<file path="config.mk">
export PLATFORM = asap7
export DESIGN_NAME = axi4_read_master
export DESIGN_NICKNAME = d
export VERILOG_FILES = /design/src/rtl/axi4_read_master.sv
export SDC_FILE = /design/constraint.sdc
export NUM_CORES = 1
export LEC_CHECK = 0
export ABC_AREA = 1
export BUFFER_PORTS_ARGS = -buffer_cell BUFx4_ASAP7_75t_R
export CORE_ASPECT_RATIO = 1.2
export CORE_MARGIN = 0.75
export CORE_UTILIZATION = 40
export CORNER = TC
export CTS_CLUSTER_DIAMETER = 40
export DETAILED_ROUTE_END_ITERATION = 10
export PLACE_DENSITY_LB_ADDON = 0.12
export SKIP_CTS_REPAIR_TIMING = 1
export SYNTH_ARGS = -nofsm -noshare
export SYNTH_HDL_FRONTEND = slang
export SYNTH_SLANG_ARGS = --single-unit
export TNS_END_PERCENT = 10
</file>
<file path="constraint.sdc">
# times in ps, capacitances in fF
create_clock -name clk -period 295 [get_ports clk]
set_input_delay 29.5 -clock clk [delete_from_list [all_inputs] [get_ports clk]]
set_output_delay 29.5 -clock clk [all_outputs]
set_load 1 [all_outputs]
</file>
<file path="src/rtl/axi4_read_master.sv">
`default_nettype none
// ============================================================================
// Module   : axi4_read_master
// Purpose  : AXI4 read requester that serves a single-beat read slave.
//            Read IDs are queued from a local command port. Each queued ID is
//            issued as one AR handshake, and one R beat is collected for it.
//            The result goes out as {id, data, err} on a valid/ready response
//            port. Only one transaction is outstanding at a time, and a
//            timeout guards the R phase.
// Ports    : clk, rst_n                 clock / async active-low reset
//            cmd_valid, cmd_ready, cmd_id   command push port (FIFO)
//            arvalid, arready, arid         AXI AR channel (registered)
//            rvalid, rready, rdata          AXI R channel (rready registered)
//            rsp_valid, rsp_ready,
//            rsp_id, rsp_data, rsp_err      completion port
//            busy                           FSM active or commands queued
// Revision : 1.0 - initial release
// ============================================================================
module axi4_read_master #(
  parameter int ID_W      = 4,
  parameter int DATA_W    = 32,
  parameter int CMD_DEPTH = 4,
  parameter int TIMEOUT   = 16,
  parameter int RDATA_LAT = 1
) (
  input  logic              clk,
  input  logic              rst_n,
  input  logic              cmd_valid,
  output logic              cmd_ready,
  input  logic [ID_W-1:0]   cmd_id,
  output logic              arvalid,
  input  logic              arready,
  output logic [ID_W-1:0]   arid,
  input  logic              rvalid,
  output logic              rready,
  input  logic [DATA_W-1:0] rdata,
  output logic              rsp_valid,
  input  logic              rsp_ready,
  output logic [ID_W-1:0]   rsp_id,
  output logic [DATA_W-1:0] rsp_data,
  output logic              rsp_err,
  output logic              busy
);

  localparam int c_PTR_W = $clog2(CMD_DEPTH);
  localparam int c_CNT_W = c_PTR_W + 1;
  localparam int c_TMR_W = $clog2(TIMEOUT);

  typedef enum logic [2:0] {
    ST_IDLE = 3'd0,
    ST_ADDR = 3'd1,
    ST_DATA = 3'd2,
    ST_WAIT = 3'd3,
    ST_RESP = 3'd4
  } state_t;

  // --------------------------------------------------------------------------
  // Command FIFO
  // --------------------------------------------------------------------------
  logic [ID_W-1:0]    r_fifo_mem [CMD_DEPTH];
  logic [c_PTR_W-1:0] r_wr_ptr;
  logic [c_PTR_W-1:0] r_rd_ptr;
  logic [c_CNT_W-1:0] r_count;
  logic               w_full;
  logic               w_empty;
  logic               w_push;
  logic               w_pop;

  // cmd_ready is derived from the registered count alone. A pop in a full
  // cycle therefore reopens the port only on the following cycle.
  assign w_full    = (r_count == c_CNT_W'(CMD_DEPTH));
  assign w_empty   = (r_count == '0);
  assign cmd_ready = !w_full;
  assign w_push    = cmd_valid && cmd_ready;

  always_ff @(posedge clk or negedge rst_n) begin
    if (!rst_n) begin
      r_wr_ptr <= '0;
      r_rd_ptr <= '0;
      r_count  <= '0;
    end else begin
      if (w_push) begin
        r_wr_ptr <= r_wr_ptr + c_PTR_W'(1);
      end
      if (w_pop) begin
        r_rd_ptr <= r_rd_ptr + c_PTR_W'(1);
      end
      case ({w_push, w_pop})
        2'b10:   r_count <= r_count + c_CNT_W'(1);
        2'b01:   r_count <= r_count - c_CNT_W'(1);
        default: r_count <= r_count;
      endcase
    end
  end

  // Storage needs no reset: an entry is only read after it has been written.
  always_ff @(posedge clk) begin
    if (w_push) begin
      r_fifo_mem[r_wr_ptr] <= cmd_id;
    end
  end

  // --------------------------------------------------------------------------
  // Transaction FSM: state and all AXI/response outputs are registered
  // --------------------------------------------------------------------------
  state_t              r_state;
  state_t              w_state_nxt;
  logic                r_arvalid;
  logic                w_arvalid_nxt;
  logic [ID_W-1:0]     r_arid;
  logic [ID_W-1:0]     w_arid_nxt;
  logic                r_rready;
  logic                w_rready_nxt;
  logic [c_TMR_W-1:0]  r_timer;
  logic [c_TMR_W-1:0]  w_timer_nxt;
  logic                r_rsp_valid;
  logic                w_rsp_valid_nxt;
  logic [ID_W-1:0]     r_rsp_id;
  logic [ID_W-1:0]     w_rsp_id_nxt;
  logic [DATA_W-1:0]   r_rsp_data;
  logic [DATA_W-1:0]   w_rsp_data_nxt;
  logic                r_rsp_err;
  logic                w_rsp_err_nxt;

  always_ff @(posedge clk or negedge rst_n) begin
    if (!rst_n) begin
      r_state     <= ST_IDLE;
      r_arvalid   <= 1'b0;
      r_arid      <= '0;
      r_rready    <= 1'b0;
      r_timer     <= '0;
      r_rsp_valid <= 1'b0;
      r_rsp_id    <= '0;
      r_rsp_data  <= '0;
      r_rsp_err   <= 1'b0;
    end else begin
      r_state     <= w_state_nxt;
      r_arvalid   <= w_arvalid_nxt;
      r_arid      <= w_arid_nxt;
      r_rready    <= w_rready_nxt;
      r_timer     <= w_timer_nxt;
      r_rsp_valid <= w_rsp_valid_nxt;
      r_rsp_id    <= w_rsp_id_nxt;
      r_rsp_data  <= w_rsp_data_nxt;
      r_rsp_err   <= w_rsp_err_nxt;
    end
  end

  always_comb begin
    w_state_nxt     = r_state;
    w_arvalid_nxt   = r_arvalid;
    w_arid_nxt      = r_arid;
    w_rready_nxt    = r_rready;
    w_timer_nxt     = r_timer;
    w_rsp_valid_nxt = r_rsp_valid;
    w_rsp_id_nxt    = r_rsp_id;
    w_rsp_data_nxt  = r_rsp_data;
    w_rsp_err_nxt   = r_rsp_err;
    w_pop           = 1'b0;

    case (r_state)
      ST_IDLE: begin
        if (!w_empty) begin
          w_pop         = 1'b1;
          w_arid_nxt    = r_fifo_mem[r_rd_ptr];
          w_arvalid_nxt = 1'b1;
          w_state_nxt   = ST_ADDR;
        end
      end

      // AR must never be withdrawn once raised, so this state has no timeout.
      ST_ADDR: begin
        if (r_arvalid && arready) begin
          w_arvalid_nxt = 1'b0;
          w_rready_nxt  = 1'b1;
          w_timer_nxt   = '0;
          w_state_nxt   = ST_DATA;
        end
      end

      // The handshake is tested before the timeout, so a beat that arrives
      // in the last allowed cycle still completes without error.
      ST_DATA: begin
        w_timer_nxt = r_timer + c_TMR_W'(1);
        if (rvalid && r_rready) begin
          w_rready_nxt = 1'b0;
          if (RDATA_LAT == 0) begin
            w_rsp_data_nxt  = rdata;
            w_rsp_valid_nxt = 1'b1;
            w_rsp_id_nxt    = r_arid;
            w_state_nxt     = ST_RESP;
          end else begin
            w_state_nxt = ST_WAIT;
          end
        end else if (r_timer == c_TMR_W'(TIMEOUT - 1)) begin
          w_rready_nxt    = 1'b0;
          w_rsp_err_nxt   = 1'b1;
          w_rsp_data_nxt  = '0;
          w_rsp_valid_nxt = 1'b1;
          w_rsp_id_nxt    = r_arid;
          w_state_nxt     = ST_RESP;
        end
      end

      // The slave presents read data one cycle after the R handshake.
      ST_WAIT: begin
        w_rsp_data_nxt  = rdata;
        w_rsp_valid_nxt = 1'b1;
        w_rsp_id_nxt    = r_arid;
        w_state_nxt     = ST_RESP;
      end

      ST_RESP: begin
        if (r_rsp_valid && rsp_ready) begin
          w_rsp_valid_nxt = 1'b0;
          w_rsp_err_nxt   = 1'b0;
          w_state_nxt     = ST_IDLE;
        end
      end

      default: begin
        w_state_nxt = ST_IDLE;
      end
    endcase
  end

  assign arvalid   = r_arvalid;
  assign arid      = r_arid;
  assign rready    = r_rready;
  assign rsp_valid = r_rsp_valid;
  assign rsp_id    = r_rsp_id;
  assign rsp_data  = r_rsp_data;
  assign rsp_err   = r_rsp_err;
  assign busy      = (r_state != ST_IDLE) || !w_empty;

endmodule
`default_nettype wire

</file>
==> results.md <==
- Setup violations remaining at the end of the flow were counted as 0.
- Data on the critical path arrives at its endpoint at 248 ps.
- After routing, the total negative slack on setup checks comes to 0 ps.
- During I/O placement, the number of pins put on the boundary was 88.
- For the worst flop-to-flop path, the logic depth is 7.
- The worst ir drop on vdd is 6500 uV.
- The clock-pin slew on the worst setup and hold paths is 22 ps.
- The overflow left after global routing is 0.
- The cell row count is 46.
- The final core utilization is 55.1%.
- The number of H-tree levels is 3.
- The power density of the placed cells is around 23,000 nW/um^2.
- In this run the worst hold path is classified as in -> async.
- The count of input and output buffers is 87.
- Between clock sinks in the finished design, the worst skew comes to 3.58 ps.
- The overall die width is 12.1 um.
- The half-perimeter wire length after placement is 753 um.
- The summed instance area of the synthesized netlist is roughly 54 um^2.
- The overall routed net length is 999 um.
- The number of hold-slack violations in the final timing report is 4.
- Dividing the detail-routed wire length by the instance count gives 1.50 um.
- Dividing the detail-routed via count by the number of cells gives 5.59.
- The dominant synthesized flop cell is DFFASRHQNx1_ASAP7_75t_R.
- The area growth from synthesis to layout is 34.5%.
- For the pin with the worst max-slew slack, the measured transition is 165 ps.
- The final count of pins violating max slew was 0.
- The share of synthesized area in the top cell type comes to between 40% and 50%.
- The routed length on M4 is 76 um.
- Setup repair after global routing left no endpoint under its margin.
- The die covers approximately 170 um^2.
- The root buffer cell is BUFx4_ASAP7_75t_R.
- The worst register-to-register path begins at r_state[1].
- For this run, the number of Yosys warnings is 1.
- The count of routing violations after the opening detailed-route iteration is 74.
- Entering global routing, the biggest net connects 59 pins.
- Of the available clock period, the critical path in the final layout requires between 90% and 100%.
- The flow ran to the end, but the final reports show violations.
- Clock tree synthesis found a total of 74 sinks.
- The routed layout has 3,710 vias.
- At the end of the flow, the number of nets in the layout was around 610.
- The maximum fanout count along the critical path is 3.
- Based on the critical path, the design can be clocked at up to 3610 MHz.
- Routability-driven placement finished with a final weighted congestion of 0.520.
- The wire length on M2 is approximately 400 um.
- Cells with a size suffix above 1 make up 31.8% of the layout.
- In the synthesized netlist, the cells that appear most often are INVx1_ASAP7_75t_R (92), DFFASRHQNx1_ASAP7_75t_R (58), OAI22x1_ASAP7_75t_R (34), OAI21x1_ASAP7_75t_R (30), AO21x1_ASAP7_75t_R (29).
- Detailed routing placed a total of approximately 470 um of wire on M3.
- The fraction of the yosys area taken by sequential cells is 49.4%.
- The relative slew slack is 48.3%.
- The TritonCTS clock tree is built.
- The final reports fail on negative hold slack.
- The total of max-cap violations is 0.
- The number of global-route vias before repair is between 3,000 and 4,000.
- The cell type with the highest aggregate area in the netlist is DFFASRHQNx1_ASAP7_75t_R.
- In this run the top signal layer used is M5.
- The initial standard-cell utilization of the core is 41.0%.
- The number of cells produced by synthesis is 374.
- In the post-synthesis netlist, the biggest area contributors are DFFASRHQNx1_ASAP7_75t_R (41%), OAI22x1_ASAP7_75t_R (9.2%), DFFHQNx1_ASAP7_75t_R (8.7%).
- The number of different library cells used by synthesis comes to 27.
- Setup slack on the worst reg-to-reg path comes out at 23 ps.
- The worst reg2reg path endpoint is rsp_data[29].
- The cell with the most instances after synthesis is INVx1_ASAP7_75t_R.
- The completed layout was analyzed and its total power is 1.64 mW.
- After detailed placement, the design holds a cell count of 610.
- The core area is between 100 and 150 um^2.
- The type of destination of the critical path is an output pin.
- The floorplan step set the die height to 14.2 um.
- The count of nets left with antenna violations once routing finished came out at 0.
- Dividing the synthesized area by the synthesized cell count gives around 0.14 um^2.
- For the finished layout, the period the worst path requires is 277 ps.
- The tightest hold path in the finished design has a slack of -1.66 ps.
- The maximum root-to-sink buffer count is 2.
- The clock buffer count from CTS is 9.
- At the later pin of the worst-skew pair, clock insertion delay measures 62 ps.
- STA classifies the critical path startpoint as a flop.
- The share of synthesized registers carrying an async set or reset is between 70% and 80%.
- The finished layout holds 664 standard cells, fillers aside.
- The classification of the worst setup path is reg -> out.
- The required time at the endpoint of the critical path is 266 ps.
- The analysis attributes to cell leakage a power of 50.9 nW.
- The first global-routing pass estimated 1.60 mm of wire.
- The antenna diode instance count is 0.
- After synthesis the netlist holds a flip-flop and latch count of 74.
- The residual DRC count is 0.
- The first-pass detailed-route iteration total is 3.
- For this run, the total global-route usage over all layers was measured as 7.28%.
## routing by layer
metal | vias to the layer above | GRT usage, %
M7 | - | 0
M6 | 0 | 0
M5 | 0 | 3.29
M4 | 48 | 2.05
M3 | 160 | 13.6
M2 | 2008 | 16.9
M1 | 1494 | -
## through the flow
stage	setup WS, ps	instance area, um^2
floorplan	21.7	56.4
global placement	28.7	67.9
detailed placement	25.9	67.9
CTS	-2.84	69.7
global route	3.96	72.5
finish	17.7	72.5
## cell type report
type | instances | area [um^2]
Multi-Input combinational cell | 187 | 21.3
Timing Repair Buffer | 139 | 13.1
Fill cell | 716 | 59.0
Inverter | 98 | 4.46
Clock inverter | 1 | 0.0729
Tie cell | 58 | 2.54
Clock buffer | 15 | 1.69
Tap cell | 92 | 2.68
Sequential cell | 74 | 26.7
## critical path, cell delays in order (launching register included)
cell and delay (ps):
DFFASRHQNx1_ASAP7_75t_R 71, BUFx3_ASAP7_75t_R 33, NAND3x2_ASAP7_75t_R 21, NOR2x1_ASAP7_75t_R 24, INVx1_ASAP7_75t_R 12, BUFx4_ASAP7_75t_R 24
## layout by cell type (no fill, tap or decap)
cell type	count
BUFx8_ASAP7_75t_R	2
BUFx10_ASAP7_75t_R	1
NOR2x1_ASAP7_75t_R	25
AND2x2_ASAP7_75t_R	8
INVx4_ASAP7_75t_R	1
OA21x2_ASAP7_75t_R	2
BUFx3_ASAP7_75t_R	15
BUFx6f_ASAP7_75t_R	3
DFFASRHQNx1_ASAP7_75t_R	58
TIEHIx1_ASAP7_75t_R	58
NAND3x1_ASAP7_75t_R	5
INVx1_ASAP7_75t_R	92
BUFx2_ASAP7_75t_R	37
OAI21x1_ASAP7_75t_R	30
NAND2x1_ASAP7_75t_R	24
AOI22x1_ASAP7_75t_R	2
BUFx4_ASAP7_75t_R	96
NAND3x2_ASAP7_75t_R	2
XOR2x2_ASAP7_75t_R	5
DFFHQNx1_ASAP7_75t_R	16
AO31x2_ASAP7_75t_R	1
INVx6_ASAP7_75t_R	1
XNOR2x1_ASAP7_75t_R	1
NOR2x2_ASAP7_75t_R	1
OAI22x1_ASAP7_75t_R	34
INVx2_ASAP7_75t_R	4
AOI21x1_ASAP7_75t_R	15
AO21x1_ASAP7_75t_R	29
OR3x1_ASAP7_75t_R	1
INVx3_ASAP7_75t_R	1
NAND2x2_ASAP7_75t_R	1
OR2x2_ASAP7_75t_R	1
## flip-flops by register name (all words and copies together), names as in the netlist
register / flops
arid: 4
arvalid: 1
r_count: 3
r_fifo_mem: 16
r_rd_ptr: 2
r_state: 3
r_timer: 4
r_wr_ptr: 2
rready: 1
rsp_data: 32
rsp_err: 1
rsp_id: 4
rsp_valid: 1
## power breakdown
part | leakage, nW | total, mW | internal, mW | switching (mW)
combinational | 35.3 | 0.836 | 0.400 | 0.436
sequential | 13.4 | 0.600 | 0.491 | 0.108
clock | 2.14 | 0.200 | 0.103 | 0.0977
## worst max-delay path by stage
stage	start	end	slack, ps	depth (start not counted)
floorplan	r_state[2]	rsp_id[0]	22	6
global route	r_state[2]	busy	4	5
finish	r_state[2]	busy	18	5
global placement	r_state[1]	r_rd_ptr[1]	29	6
detailed placement	r_state[1]	r_rd_ptr[1]	26	6
CTS	r_state[0]	busy	-3	4
## logic make-up after synthesis
family	synth area share (%)
and+or+nand+nor	12.7
buffers and inverters	11.0
DFF	49.4
AOI/OAI and AO/OA	25.0
xor gates and xnor gates	1.81
other	0.0811
(Power assumes the default switching activity.)
